<file path="src/rtl/hazard_pkg.sv">
// hazard_pkg: producer latency classes, latency width and scoreboard FSM encoding.
package hazard_pkg;
   localparam int LAT_W = 4;
   localparam logic [LAT_W-1:0] LAT_ALU = 4'd1;
   localparam logic [LAT_W-1:0] LAT_LOAD = 4'd2;
   localparam logic [LAT_W-1:0] LAT_MUL = 4'd4;
   typedef enum logic {IDLE = 1'b0, FLUSH = 1'b1} state_t;
endpackage

</file>
<file path="src/rtl/hazard_busy_cnt.sv">
// hazard_busy_cnt: per-register cycles-until-forwardable counter; a load beats the decrement.
module hazard_busy_cnt
   import hazard_pkg::*;
(
   input  logic             clk,
   input  logic             rst,
   input  logic             i_load,
   input  logic [LAT_W-1:0] i_lat,
   output logic [LAT_W-1:0] o_busy
);
   logic [LAT_W-1:0] r_busy;
   always_ff @(posedge clk)
      if (rst) r_busy <= '0;
      else if (i_load) r_busy <= i_lat;
      else if (r_busy != '0) r_busy <= r_busy - 1'b1;
   assign o_busy = r_busy;
endmodule

</file>
<file path="src/rtl/hazard_scoreboard.sv">
// hazard_scoreboard: register busy scoreboard producing stall/bubble and redirect flush controls.
// Define HAZARD_PERF_CNT_EN to build saturating stall/flush performance counters.
module hazard_scoreboard
   import hazard_pkg::*;
#(
   parameter int NUM_REGS = 32,
   parameter int MAX_LAT = int'(LAT_MUL),
   parameter int FLUSH_DEPTH = 1
) (
   input  logic                        clk,
   input  logic                        rst,
   input  logic                        id_valid,
   input  logic [$clog2(NUM_REGS)-1:0] id_rs1,
   input  logic [$clog2(NUM_REGS)-1:0] id_rs2,
   input  logic                        id_use_rs1,
   input  logic                        id_use_rs2,
   input  logic [$clog2(NUM_REGS)-1:0] id_rd,
   input  logic                        id_regwrite,
   input  logic [3:0]                  id_lat,
   input  logic                        redirect,
   output logic                        pc_write,
   output logic                        if_id_write,
   output logic                        id_ex_bubble,
   output logic                        if_id_flush,
   output logic                        id_ex_flush,
   output logic [31:0]                 stall_cnt,
   output logic [31:0]                 flush_cnt
);
   localparam int RW = $clog2(NUM_REGS);
   logic [LAT_W-1:0] w_busy [NUM_REGS];
   logic [LAT_W-1:0] w_lat;
   logic w_hazard, w_flush_active, w_stall, w_issue;
   state_t r_state, w_state_nxt;
   logic [2:0] r_rem, w_rem_nxt;
   assign w_lat = (id_lat < LAT_ALU) ? LAT_ALU : (id_lat > LAT_W'(MAX_LAT)) ? LAT_W'(MAX_LAT) : id_lat;
   // A busy value of 1 means the result is forwardable next cycle, so only >1 stalls.
   assign w_hazard = id_valid & ((id_use_rs1 & (w_busy[id_rs1] > 4'd1)) |
                                 (id_use_rs2 & (w_busy[id_rs2] > 4'd1)));
   assign w_flush_active = redirect | (r_state == FLUSH);
   assign w_stall = w_hazard & ~w_flush_active;
   assign w_issue = id_valid & ~w_hazard & ~w_flush_active & id_regwrite & (id_rd != '0);
   assign w_busy[0] = '0;
   for (genvar g = 1; g < NUM_REGS; g++) begin : g_busy
      hazard_busy_cnt u_cnt (
         .clk    (clk),
         .rst    (rst),
         .i_load (w_issue && (id_rd == RW'(g))),
         .i_lat  (w_lat),
         .o_busy (w_busy[g])
      );
   end
   always_ff @(posedge clk)
      if (rst) begin
         r_state <= IDLE;
         r_rem   <= '0;
      end else begin
         r_state <= w_state_nxt;
         r_rem   <= w_rem_nxt;
      end
   always_comb begin
      w_state_nxt  = r_state;
      w_rem_nxt    = r_rem;
      pc_write     = ~rst & ~w_stall;
      if_id_write  = ~rst & ~w_stall;
      id_ex_bubble = rst | w_stall;
      if_id_flush  = rst | w_flush_active;
      id_ex_flush  = rst | w_flush_active;
      if (redirect) begin
         w_state_nxt = (FLUSH_DEPTH > 1) ? FLUSH : IDLE;
         w_rem_nxt   = 3'(FLUSH_DEPTH - 1);
      end else if (r_state == FLUSH) begin
         w_state_nxt = (r_rem <= 3'd1) ? IDLE : FLUSH;
         w_rem_nxt   = r_rem - 3'd1;
      end
   end
`ifdef HAZARD_PERF_CNT_EN
   logic [31:0] r_stall_cnt, r_flush_cnt;
   always_ff @(posedge clk)
      if (rst) begin
         r_stall_cnt <= '0;
         r_flush_cnt <= '0;
      end else begin
         if (w_stall && r_stall_cnt != '1) r_stall_cnt <= r_stall_cnt + 32'd1;
         if (w_flush_active && r_flush_cnt != '1) r_flush_cnt <= r_flush_cnt + 32'd1;
      end
   assign stall_cnt = r_stall_cnt;
   assign flush_cnt = r_flush_cnt;
`else
   assign stall_cnt = '0;
   assign flush_cnt = '0;
`endif
endmodule
</file>
<file path="config.mk">
export PLATFORM = asap7
export DESIGN_NAME = hazard_scoreboard
export DESIGN_NICKNAME = d
export VERILOG_FILES = /design/src/rtl/hazard_pkg.sv /design/src/rtl/hazard_busy_cnt.sv /design/src/rtl/hazard_scoreboard.sv
export SDC_FILE = /design/constraint.sdc
export NUM_CORES = 1
export LEC_CHECK = 0
export ABC_AREA = 1
export BUFFER_PORTS_ARGS = -buffer_cell BUFx2_ASAP7_75t_R
export CORE_UTILIZATION = 65
export CORNER = BC
export CTS_BUF_LIST = BUFx4_ASAP7_75t_R BUFx8_ASAP7_75t_R BUFx16f_ASAP7_75t_R
export CTS_CLUSTER_SIZE = 40
export DETAILED_ROUTE_END_ITERATION = 10
export PLACE_DENSITY = 0.86
export SLEW_MARGIN = 40
export SYNTH_ARGS = -nofsm -noshare
export SYNTH_HDL_FRONTEND = slang
export SYNTH_HIERARCHICAL = 1
export SYNTH_MINIMUM_KEEP_SIZE = 0
export SYNTH_SLANG_ARGS = --single-unit
</file>
<file path="constraint.sdc">
# times in ps, capacitances in fF
create_clock -name clk -period 860 [get_ports clk]
set_input_delay 86 -clock clk [delete_from_list [all_inputs] [get_ports clk]]
set_output_delay 86 -clock clk [all_outputs]
set_load 1 [all_outputs]
</file>
# Word level (Yosys, flattened, before mapping)
# Index checks and enable logic that the tools add are counted.
# word_totals
register_bits	128
input_bits	26
word_cells	290
# classes
n_addsub	32
n_lt_le_gt_ge	7
eq_ne	31
n_mux	71
bitwise_logic	20
n_reduce_logical	96
# op_table
cell	n
4-bit 2-to-1 mux	68
4-bit nonzero test	31
4-bit by 1-bit subtractor with 4-bit output (second input constant)	31
5-bit equality test (second input constant)	16
2-bit nonzero test	31
4-bit binary-select mux with 5-bit select	2
5-bit by 4-bit equality test with 1-bit output (second input constant)	8
1-bit logical AND	31
5-bit by 3-bit equality test with 1-bit output (second input constant)	4
6-bit >= comparator (second input constant)	2
5-bit NOT with 6-bit output	2
5-bit by 2-bit equality test with 1-bit output (second input constant)	2
1-bit bitwise AND	9
4-bit by 1-bit > comparator with 1-bit output (second input constant)	2
5-bit by 1-bit equality test with 1-bit output (second input constant)	1
1-bit NOT	5
5-bit nonzero test	1
4-bit by 3-bit > comparator with 1-bit output (second input constant)	1
4-bit by 1-bit less-than comparator with 1-bit output (second input constant)	1
1-bit bitwise OR	4
3-bit by 1-bit <= comparator with 1-bit output (second input constant)	1
3-bit OR reduction	1
3-bit by 1-bit subtractor with 3-bit output (second input constant)	1
2-bit OR reduction	1
1-bit 2-to-1 mux	1

# Depth between registers and ports, before layout
# Gate-level depths: netlist of the first run.
# depth
word_depth	15
mapped_depth	18
ltp_nobuf	15

# Cells and area by module
# The synthesis of the first run kept the hierarchy.
# by_module_without_submodules
module	n_inst	cells_per_inst	area_per_inst_um2	seq_area_each_um2
hazard_busy_cnt	31	30	3.674	1.166
hazard_scoreboard	1	438	47.866	1.166

# Worst setup path after synthesis of the first run
# Ideal clock, no wire load.
# synth_path
path_kind	input to register
startpoint	input port id_lat[2]
endpoint	register g_busy[10].u_cnt.r_busy[1]
setup_time_ps	11.7
arrival_time_ps	398.7
setup_slack_ps	449.6
cell_stages	5
n_path_buf	0
cell_sequence	INVx1 -> NAND2x1 -> NOR2x1 -> NAND2x1 -> AOI21x1
# synth_between
elab_chain_len	4
elab_cells_between_ends	5
cone_classes	order compare: 2; mux: 3
# synth_lines
element	line	text
start: declaration	hazard_scoreboard.sv:19	input logic [3:0] id_lat,
4-bit by 3-bit > comparator with 1-bit output	hazard_scoreboard.sv:35	assign w_lat = (id_lat < LAT_ALU) ? LAT_ALU : (id_lat > LAT_W'(MAX_LAT)) ? LAT_W'(MAX_LAT) : id_lat;
4-bit 2-to-1 mux	hazard_scoreboard.sv:35	
4-bit 2-to-1 mux *	hazard_scoreboard.sv:35	
net w_lat[1]	hazard_scoreboard.sv:31	logic [LAT_W-1:0] w_lat;
4-bit 2-to-1 mux *	hazard_busy_cnt.sv:14	else if (i_load) r_busy <= i_lat;
end signal: assignment	hazard_busy_cnt.sv:14	
end signal: assignment	hazard_busy_cnt.sv:15	else if (r_busy != '0) r_busy <= r_busy - 1'b1;
end: declaration	hazard_busy_cnt.sv:11	logic [LAT_W-1:0] r_busy;
# The timed path passes the listed nets; every way through them passes the cells marked *.
# A chain may end at the register's enable or synchronous reset.

# Worst setup path in the final report of the first run
# layout_path
startpoint	input port id_rs2[0]
endpoint	output port pc_write
# layout_between
elab_chain_len	11
# layout_lines
element	line	text
start: declaration	hazard_scoreboard.sv:14	input logic [$clog2(NUM_REGS)-1:0] id_rs2,
5-bit NOT with 6-bit output (not written as such)	hazard_scoreboard.sv:38	(id_use_rs2 & (w_busy[id_rs2] > 4'd1)));
4-bit binary-select mux with 5-bit select	hazard_scoreboard.sv:38	
4-bit 2-to-1 mux (not written as such) (2 in a row)	hazard_scoreboard.sv:38	
4-bit by 1-bit > comparator with 1-bit output	hazard_scoreboard.sv:38	
1-bit bitwise AND	hazard_scoreboard.sv:38	
1-bit bitwise OR	hazard_scoreboard.sv:37	assign w_hazard = id_valid & ((id_use_rs1 & (w_busy[id_rs1] > 4'd1)) |
1-bit bitwise AND	hazard_scoreboard.sv:37	
1-bit bitwise AND	hazard_scoreboard.sv:40	assign w_stall = w_hazard & ~w_flush_active;
1-bit NOT	hazard_scoreboard.sv:63	pc_write = ~rst & ~w_stall;
1-bit bitwise AND	hazard_scoreboard.sv:63	
end: declaration	hazard_scoreboard.sv:21	output logic pc_write,
# Every way passes these cells. The select of a mux whose other input is x is not followed.

==> out/metrics.yaml, run 1 <==
detailed_routing:
  remaining_drc_errors: 0
  avgRoutedWirePerCell_um: 1.85
  dr.first_iter.drc_count: 129
  drtAntennaViolNets: 0
  route.detailed.vias_per_inst: 6.66
  first_pass_iters: 4
  vias: 10164
  postRouteWirelength_mm: 2.82
setup_path:
  cp_num_cells: 15
  cp_data_arrival_time_ps: 346
  worst_path_most_repeated_cell: "NAND2x1_ASAP7_75t_R"
  critical_path.endpoint_type: "output pin"
  worst_setup_path_start_kind: "primary input"
  r2r_start: "g_busy[31].u_cnt/o_busy[3]"
  timing.setup.critical_path_class: "primary input to output pin"
  crit_start: "id_rs2[0]"
  cp_cell_sequence: "BUFx2, INVx5, NAND2x1, AOI21x1, NOR2x1, NAND2x1, OAI21x1, NAND2x1, NAND2x1, AOI21x1, NAND2x2, NAND2x1, AO21x1, INVx1, BUFx2"
  worst-path-buf-inv: 4
  cp_max_fo: 36
  cp_slowest_stage_delay_ps: 58
  worst_path_max_delay_cell: "BUFx2_ASAP7_75t_R"
  critical_path_required_ps: 774
  cp_top_family: "buffers and inverters"
  r2r_cells: 17
flow_run:
  max-cap-violations: 0
synthesis:
  synth.yosys.seq_area_share: 0.231
  leading_post_synthesis_cells_by_cell_area: "DFFHQNx1_ASAP7_75t_R 23%, NAND2x1_ASAP7_75t_R 13%, AOI21x1_ASAP7_75t_R 11%"
  post_synth_num_cell_types: 37
  proportion_of_register_bits_with_asynchronous_set_or_reset_after_synthesis: 0
  synth-compound-area-share: 0.224
  yosys_warnings: 63
  post-synth-top-area-cell: "DFFHQNx1_ASAP7_75t_R"
  synth_area_um2: 162
  synth_cells: 1368
  yosys-top-cells-count: "233 x NAND2x1_ASAP7_75t_R, 157 x AOI21x1_ASAP7_75t_R, 130 x INVx1_ASAP7_75t_R"
  synth.most_common_cell: "NAND2x1_ASAP7_75t_R"
  yosys_register_bits: 128
  post_synth.cell_area_avg_um2: 0.118
  synth_adder_area_share: 0
  synth-xor-area-share: 0.0335
  synth_comb_area_leader: "simple AND/OR/NAND/NOR gates"
  yosys.area.top_type_share: 0.231
  synth_simple_gate_area_frac: 0.369
  synthFlopType: "DFFHQNx1_ASAP7_75t_R"
grt:
  grt_max_degree: 49
  globalRouteTotalUtil: 0.110
  first_pass_grt_wire_length_mm: 4.58
  number_of_global_route_vias_before_repair: 9851
  gr-total-overflow: 0
sta:
  number_of_pins_with_negative_max_slew_slack_in_the_final_report: 0
  fin_setup_tns_ps: 0
  period_share: 0.502
  timing.final.hold_violations: 0
  grt_setup_unrepaired: "false"
  clock_skew_ps: 5.85
  fin_crit_ps: 432
  fmax_mhz: 2320
  timing.max_slew.rel_slack: 0.484
  tightest_slew_ps: 165
  setup_viol: 0
placed_design:
  placement.io_buffers: 30
  gp_congestion: 0.588
  detailedPlacementHpwl_mm: 2.12
  dpl.cell_count: 1493
power:
  cellLeakagePower_nw: 106
  power_density_mw_per_mm2: 10100
  vdd.ir_drop.worst_mv: 3.91
clock_tree:
  post_cts_hold_buffer_count: 0
  post_cts.resized_instances: 0
  htree_levels: 4
  cts_setup_buffers: 0
  path_clk_slew_ps: 12
  clock_tree.root_cell: "BUFx4_ASAP7_75t_R"
  cts.path.max_buffers: 2
  clkLatencyLatePin_ps: 80
  inserted_clock_buffers: 17
  numClockSinks: 128
  cts_tree: "built"
min_path:
  hold_depth: 3
  worst_hold_startpoint: "redirect"
  min_path_type: "primary input to flip-flop"
outcome:
  result_of_the_run: "finished clean"
finish:
  fraction_of_layout_instances_using_a_drive_strength_above_1: 0.268
  num_antenna_cells: 0
  final_net_count: 1422
  filler_cell_count: 1317
  synthToLayoutAreaGrowth_pct: 4.60
  final_cells: 1525
die:
  core_um2: 246
  die_w_um: 17.8
  chipHeight_um: 17.8
  i_o_pins: 95
  initial_core_util: 0.657
  design.die.area_um2: 316
  std_cell_rows: 58
## final timing paths
path	end	slack [ps]
hold reg to reg	r_state	42
setup / recovery	pc_write	428
hold / removal	r_rem[0]	31
setup reg to reg	g_busy[23].u_cnt/o_busy[3]	486
## metrics by stage
| step | setup slack, ps | util | total power [mW] | hold slack [ps] | area, um^2 |
|---|---|---|---|---|---|
| after floorplan | 450 | - | 1.31 | 39.5 | 166 |
| after CTS | 434 | 0.688 | 1.71 | 27.4 | 169 |
| after global routing | 418 | 0.688 | 1.76 | 29.2 | 169 |
| after detailed placement | 365 | 0.657 | 1.37 | 41.9 | 162 |
| final | 428 | 0.688 | 1.70 | 30.5 | 169 |
| after global placement | 322 | 0.655 | 1.36 | 41.2 | 161 |
## cell families (layout without fill, tap and decap cells)
| logic type | Yosys count | in the layout |
|---|---|---|
| XOR/XNOR | 31 | 31 |
| AO/OA/AOI/OAI | 320 | 320 |
| buffers and inverters | 352 | 299 |
| other | 1 | 95 |
| AND/OR/NAND/NOR | 536 | 536 |
| flip-flops | 128 | 128 |
## where the power goes
part	internal [mW]	switching [mW]	total [mW]
clock	0.212	0.124	0.336
combinational	0.344	0.572	0.916
sequential	0.364	0.0871	0.451
total	0.921	0.783	1.70
## cell type report
type | count | area (um^2) | share of cell area
clock inverter | 13 | 1.59 | 0.00939
inverter | 231 | 12.3 | 0.0725
tie | 95 | 4.16 | 0.0246
tap | 116 | 3.38 | 0.0200
multi-input combinational | 887 | 101 | 0.599
timing repair buffer | 36 | 3.19 | 0.0189
sequential | 128 | 37.3 | 0.221
clock buffer | 19 | 5.88 | 0.0347
## worst min-delay path, delay by kind of cell
kind | cells | cell delay (ps)
buffers and inverters | 1 | 11
AO/OA/AOI/OAI | 1 | 14
AND/OR/NAND/NOR | 1 | 10
## state kept, by name (all words and copies together), names as in the netlist
signal               flops
g_busy.u_cnt/o_busy    124
r_rem                    3
r_state                  1
## cells in the final DEF, fill, tap and decap left out, types with 20 or more instances in the layout
cell type,count
NOR2x2_ASAP7_75t_R,33
NOR2x1_ASAP7_75t_R,116
BUFx2_ASAP7_75t_R,29
XOR2x1_ASAP7_75t_R,31
OAI21x1_ASAP7_75t_R,65
AOI21x1_ASAP7_75t_R,157
INVx1_ASAP7_75t_R,129
TIELOx1_ASAP7_75t_R,95
BUFx16f_ASAP7_75t_R,20
NAND2x2_ASAP7_75t_R,65
INVx3_ASAP7_75t_R,36
NAND2x1_ASAP7_75t_R,233
DFFHQNx1_ASAP7_75t_R,128
NOR3x2_ASAP7_75t_R,22
OA21x2_ASAP7_75t_R,74
INVx2_ASAP7_75t_R,68
## metal layers
| layer | GRT usage | up-vias | wire (um) |
|---|---|---|---|
| M6 | 0 | 0 | 0 |
| M7 | 0 | - | 0 |
| M3 | 0.232 | 514 | 1460 |
| M4 | 0.0294 | 87 | 262 |
| M2 | 0.250 | 5486 | 1050 |
| M5 | 0.0222 | 0 | 61 |
| M1 | - | 4077 | - |
No activity file was read; power rests on OpenSTA's default activity.
==> inputs of run 2 (changes only) <==
Settings changed: CORE_UTILIZATION 65 to 56, PLACE_DENSITY 0.86 to 0.79.
Clock period 860 ps to 375 ps, I/O delays scaled along.
==> run 2 against run 1 <==
Against the previous run: sequential share of layout area shrank 0.087 points; clock-buffer cell count is 5 higher; critical path depth decreased by 2; first-iteration DRC count is 26% higher; critical path type is now flip-flop to output pin.
==> out/metrics.yaml, run 2 (synthesized netlist as in run 1, its figures left out) <==
detailed_routing:
  avgRoutedWirePerCell_um: 1.86
  drtAntennaViolNets: 0
  dr.first_iter.drc_count: 163
  vias: 10241
  postRouteWirelength_mm: 2.87
  first_pass_iters: 3
  route.detailed.vias_per_inst: 6.64
  remaining_drc_errors: 0
setup_path:
  worst_path_max_delay_cell: "DFFHQNx1_ASAP7_75t_R"
  r2r_end: "g_busy[23].u_cnt/o_busy[3]"
  r2r_cells: 15
  cp_slowest_stage_delay_ps: 45
  cp_top_family: "simple AND/OR/NAND/NOR gates"
  rrSetupSlack_ps: 47
  critical_path_required_ps: 338
  cp_data_arrival_time_ps: 307
  worst_setup_path_start_kind: "flip-flop"
  cp_cell_sequence: "INVx1, OR3x1, NOR2x1, NOR2x1, AOI21x1, NAND2x1, NAND2x1, AOI21x1, NAND2x2, NAND2x1, AO21x1, INVx1, BUFx2"
  r2r_start: "g_busy[11].u_cnt/o_busy[1]"
  worst-path-buf-inv: 3
  worst_path_most_repeated_cell: "NAND2x1_ASAP7_75t_R"
  cp_max_fo: 2
  critical_path.endpoint_type: "output pin"
  timing.setup.critical_path_class: "flip-flop to output pin"
  crit_start: "g_busy[15].u_cnt/o_busy[1]"
clock_tree:
  clock_tree.root_cell: "BUFx4_ASAP7_75t_R"
  numClockSinks: 128
  cts.path.max_buffers: 2
  clkLatencyLatePin_ps: 80
  cts_tree: "built"
  path_clk_slew_ps: 12
  inserted_clock_buffers: 17
  htree_levels: 4
finish:
  fraction_of_layout_instances_using_a_drive_strength_above_1: 0.272
  final_standard_cell_utilization_of_the_core: 0.598
  max_reg_flops: 124
  layout.cells.most_common_list: "233 x NAND2x1_ASAP7_75t_R, 157 x AOI21x1_ASAP7_75t_R, 130 x INVx1_ASAP7_75t_R"
  final_cells: 1542
  layout_commonest_cell: "NAND2x1_ASAP7_75t_R"
  synthToLayoutAreaGrowth_pct: 5.01
  stdcell_area_um2: 170
  final_net_count: 1432
  num_antenna_cells: 0
die:
  initial_core_util: 0.570
  i_o_pins: 95
  die_w_um: 19.0
  std_cell_rows: 62
  design.die.area_um2: 361
  core_um2: 284
  chipHeight_um: 19.0
sta:
  grt_setup_unrepaired: "false"
  setup_viol: 0
  fin_crit_ps: 344
  period_share: 0.918
  fin_setup_tns_ps: 0
  tightest_slew_ps: 160
  timing.max_slew.rel_slack: 0.500
  number_of_pins_with_negative_max_slew_slack_in_the_final_report: 0
  timing.final.hold_violations: 0
  clock_skew_ps: 6.59
  final.hold.worst_slack_ps: 2.60
  fmax_mhz: 2900
  postLayoutSetupSlackWorst_ps: 30.7
placed_design:
  placement.io_buffers: 30
  detailedPlacementHpwl_mm: 2.22
  gp_congestion: 0.588
  detailedPlace.worstSlack_ps: 8.25
  dpl.cell_count: 1509
  dpl_cell_area_um2: 162
min_path:
  worst_hold_startpoint: "rst"
  worst_hold_path.endpoint: "g_busy[20].u_cnt/o_busy[0]"
  hold_depth: 2
  min_path_type: "primary input to flip-flop"
grt:
  gr-total-overflow: 0
  first_pass_grt_wire_length_mm: 4.70
  number_of_global_route_vias_before_repair: 9738
  globalRouteTotalUtil: 0.0997
  grt_max_degree: 43
power:
  vdd.ir_drop.worst_mv: 6.34
  power_density_mw_per_mm2: 23100
  total_power_mw: 3.92
  cellLeakagePower_nw: 106
outcome:
  result_of_the_run: "finished clean"
flow_run:
  max-cap-violations: 0
run 2: cell count changes in the layout (fill, tap and decap cells not counted), sizes merged:
cell     before  now
BUF          55   70
CKINVDC       2    0
INV         242  238
run 2: where the power goes:
part | internal [mW] | switching, mW | total [mW]
combinational | 0.788 | 1.31 | 2.10
clock | 0.533 | 0.258 | 0.790
sequential | 0.836 | 0.199 | 1.04
run 2: worst register-to-register path, delay by kind of cell (launching register included):
family | cells | stage delay, ps
and+or+nand+nor | 8 | 151
buffers and inverters | 3 | 61
AOI/OAI and AO/OA | 4 | 59
DFF | 1 | 44
run 2: final cells by class:
class	count	area, um^2
Inverter	231	12.2
Tie cell	95	4.16
Tap cell	124	3.62
Clock buffer	24	6.75
Multi-Input combinational cell	887	101
Clock inverter	7	0.496
Timing Repair Buffer	46	3.86
Sequential cell	128	37.3
Fill cell	1487	114
run 2: layer usage:
| metal | share of wire | global-route usage | wire [um] |
|---|---|---|---|
| M7 | 0 | 0 | 0 |
| M6 | 0 | 0 | 0 |
| M5 | 0.020 | 0.0186 | 58 |
| M4 | 0.083 | 0.0229 | 238 |
| M3 | 0.50 | 0.205 | 1430 |
| M2 | 0.40 | 0.238 | 1140 |
run 2: worst max path at each step:
stage                                 endpoint  slack, ps  cells past startpoint
finish                                pc_write         31                     13
detailed placement  g_busy[28].u_cnt/o_busy[3]          8                     15
global route                       if_id_write         19                     13
global placement    g_busy[28].u_cnt/o_busy[3]         13                     15
floorplan           g_busy[10].u_cnt/o_busy[1]         13                      5
CTS                                   pc_write         30                     13
run 2: what timing repair did:
item	4_1_cts	5_1_grt
hold buffers	2	0
resized for setup	0	0
setup buffers	0	0
endpoints found under the hold margin	3	0
==> inputs of run 3 (changes only) <==
Settings changed: CORE_UTILIZATION 56 to 65, PLACE_DENSITY 0.79 to 0.86.
Clock period 375 ps to 440 ps, I/O delays scaled along.
==> run 3 against run 2 <==
Against the previous run: register-to-register slack gained 49 ps; largest power group unchanged; via count grew 0.18%; first-iteration DRC count shrank 8.0%; flip-flop and latch count is the same; total power shrank 14%; largest cell class unchanged; critical path depth grew 1.
==> out/metrics.yaml, run 3 (synthesized netlist as in run 1, its figures left out) <==
power:
  vdd.ir_drop.worst_mv: 7.08
  cellLeakagePower_nw: 107
  power_density_mw_per_mm2: 19700
finish:
  final_cells: 1535
  layout.cells.most_common_list: "233 x NAND2x1_ASAP7_75t_R, 157 x AOI21x1_ASAP7_75t_R, 130 x INVx1_ASAP7_75t_R"
  stdcell_area_um2: 170
  layout_commonest_cell: "NAND2x1_ASAP7_75t_R"
  max_reg_flops: 124
  final_net_count: 1432
  num_antenna_cells: 0
  fraction_of_layout_instances_using_a_drive_strength_above_1: 0.272
  synthToLayoutAreaGrowth_pct: 5.23
  filler_cell_count: 1248
grt:
  first_pass_grt_wire_length_mm: 4.63
  number_of_global_route_vias_before_repair: 9736
  globalRouteTotalUtil: 0.111
  grt_max_degree: 57
  gr-total-overflow: 0
sta:
  tightest_slew_ps: 166
  clock_skew_ps: 14.1
  period_share: 0.793
  fin_setup_tns_ps: 0
  number_of_pins_with_negative_max_slew_slack_in_the_final_report: 0
  fmax_mhz: 2870
  fin_crit_ps: 349
  timing.final.hold_violations: 0
  postLayoutSetupSlackWorst_ps: 91.3
  setup_viol: 0
  timing.max_slew.rel_slack: 0.482
  grt_setup_unrepaired: "false"
detailed_routing:
  avgRoutedWirePerCell_um: 1.85
  first_pass_iters: 4
  route.detailed.vias_per_inst: 6.68
  remaining_drc_errors: 0
  dr.first_iter.drc_count: 150
  vias: 10259
  postRouteWirelength_mm: 2.84
  drtAntennaViolNets: 0
die:
  initial_core_util: 0.657
  i_o_pins: 95
  design.die.area_um2: 316
  die_w_um: 17.8
  chipHeight_um: 17.8
  std_cell_rows: 58
  core_um2: 246
setup_path:
  cp_slowest_stage_delay_ps: 45
  r2r_start: "g_busy[16].u_cnt/o_busy[1]"
  worst_path_max_delay_cell: "DFFHQNx1_ASAP7_75t_R"
  cp_max_fo: 3
  worst_setup_path_start_kind: "flip-flop"
  cp_data_arrival_time_ps: 305
  rrSetupSlack_ps: 96
  cp_cell_sequence: "INVx1, NAND2x1, NOR2x1, AOI21x1, OAI21x1, NOR2x1, NAND2x1, NAND2x1, AOI21x1, NAND2x2, NAND2x1, AO21x1, INVx1, BUFx2"
  critical_path_required_ps: 396
  r2r_end: "g_busy[28].u_cnt/o_busy[3]"
  crit_start: "g_busy[1].u_cnt/o_busy[1]"
  worstSetupEndpoint: "if_id_write"
  worst_path_most_repeated_cell: "NAND2x1_ASAP7_75t_R"
  timing.setup.critical_path_class: "flip-flop to output pin"
  critical_path.endpoint_type: "output pin"
  r2r_cells: 16
clock_tree:
  clock_tree.root_cell: "BUFx4_ASAP7_75t_R"
  cts_setup_buffers: 0
  post_cts_hold_buffer_count: 2
  numClockSinks: 128
  clkLatencyLatePin_ps: 85
  path_clk_slew_ps: 11
  cts_tree: "built"
  inserted_clock_buffers: 17
  post_cts.resized_instances: 0
  cts.path.max_buffers: 2
  htree_levels: 4
placed_design:
  detailedPlacementHpwl_mm: 2.16
  placement.io_buffers: 30
  gp_congestion: 0.595
  dpl.cell_count: 1497
  dpl_cell_area_um2: 162
  detailedPlace.worstSlack_ps: 59.5
outcome:
  result_of_the_run: "finished clean"
min_path:
  min_path_type: "primary input to flip-flop"
flow_run:
  max-cap-violations: 0
run 3: how the worst min path moves through the flow:
stage                        start                          to  slack [ps]  cells after the start
after floorplan                rst  g_busy[10].u_cnt/o_busy[0]          39                      1
after global placement     r_state                     r_state          41                      1
after detailed placement   r_state                     r_state          43                      1
after CTS                 redirect                    r_rem[0]           9                      5
after global routing           rst   g_busy[5].u_cnt/o_busy[0]           6                      4
final                          rst   g_busy[2].u_cnt/o_busy[0]           6                      4
run 3: layout make-up:
cell class	instances	area, um^2	share of cell area
Clock buffer	25	6.93	0.0407
Sequential cell	128	37.3	0.219
Clock inverter	7	0.467	0.00274
Multi-Input combinational cell	887	101	0.596
Timing Repair Buffer	46	4.30	0.0253
Tie cell	95	4.16	0.0244
Tap cell	116	3.38	0.0199
Inverter	231	12.2	0.0719
run 3: through the flow:
| stage | hold slack (ps) | utilization | power (mW) |
|---|---|---|---|
| 2_1_floorplan | 38.7 | - | 2.56 |
| 3_3_place_gp | 41.4 | 0.658 | 2.66 |
| 3_5_place_dp | 43.1 | 0.658 | 2.68 |
| 4_1_cts | 9.38 | 0.689 | 3.36 |
| 5_1_grt | 5.71 | 0.692 | 3.47 |
| 6_report | 6.14 | 0.692 | 3.36 |
run 3: power by group:
group	internal [mW]	leakage (nW)	switching (mW)
Clock	0.467	7.18	0.220
Sequential	0.712	20.9	0.170
Combinational	0.672	78.6	1.12
Total	1.85	107	1.51
run 3: routing by layer:
layer / up-vias / routed length (um) / global-route usage / part of all wire
M1: 4097 / - / - / -
M2: 5550 / 1040 / 0.264 / 0.37
M3: 535 / 1430 / 0.227 / 0.50
M4: 77 / 301 / 0.0289 / 0.11
M5: 0 / 61 / 0.0218 / 0.021
M6: 0 / 0 / 0 / 0
M7: - / 0 / 0 / 0
run 3: worst max-delay path: cells and delay by family (launching register included):
| kind | cells | cell delay [ps] |
|---|---|---|
| AND/OR/NAND/NOR | 7 | 76 |
| AO/OA/AOI/OAI | 4 | 53 |
| flip-flops | 1 | 45 |
| buffers and inverters | 3 | 43 |
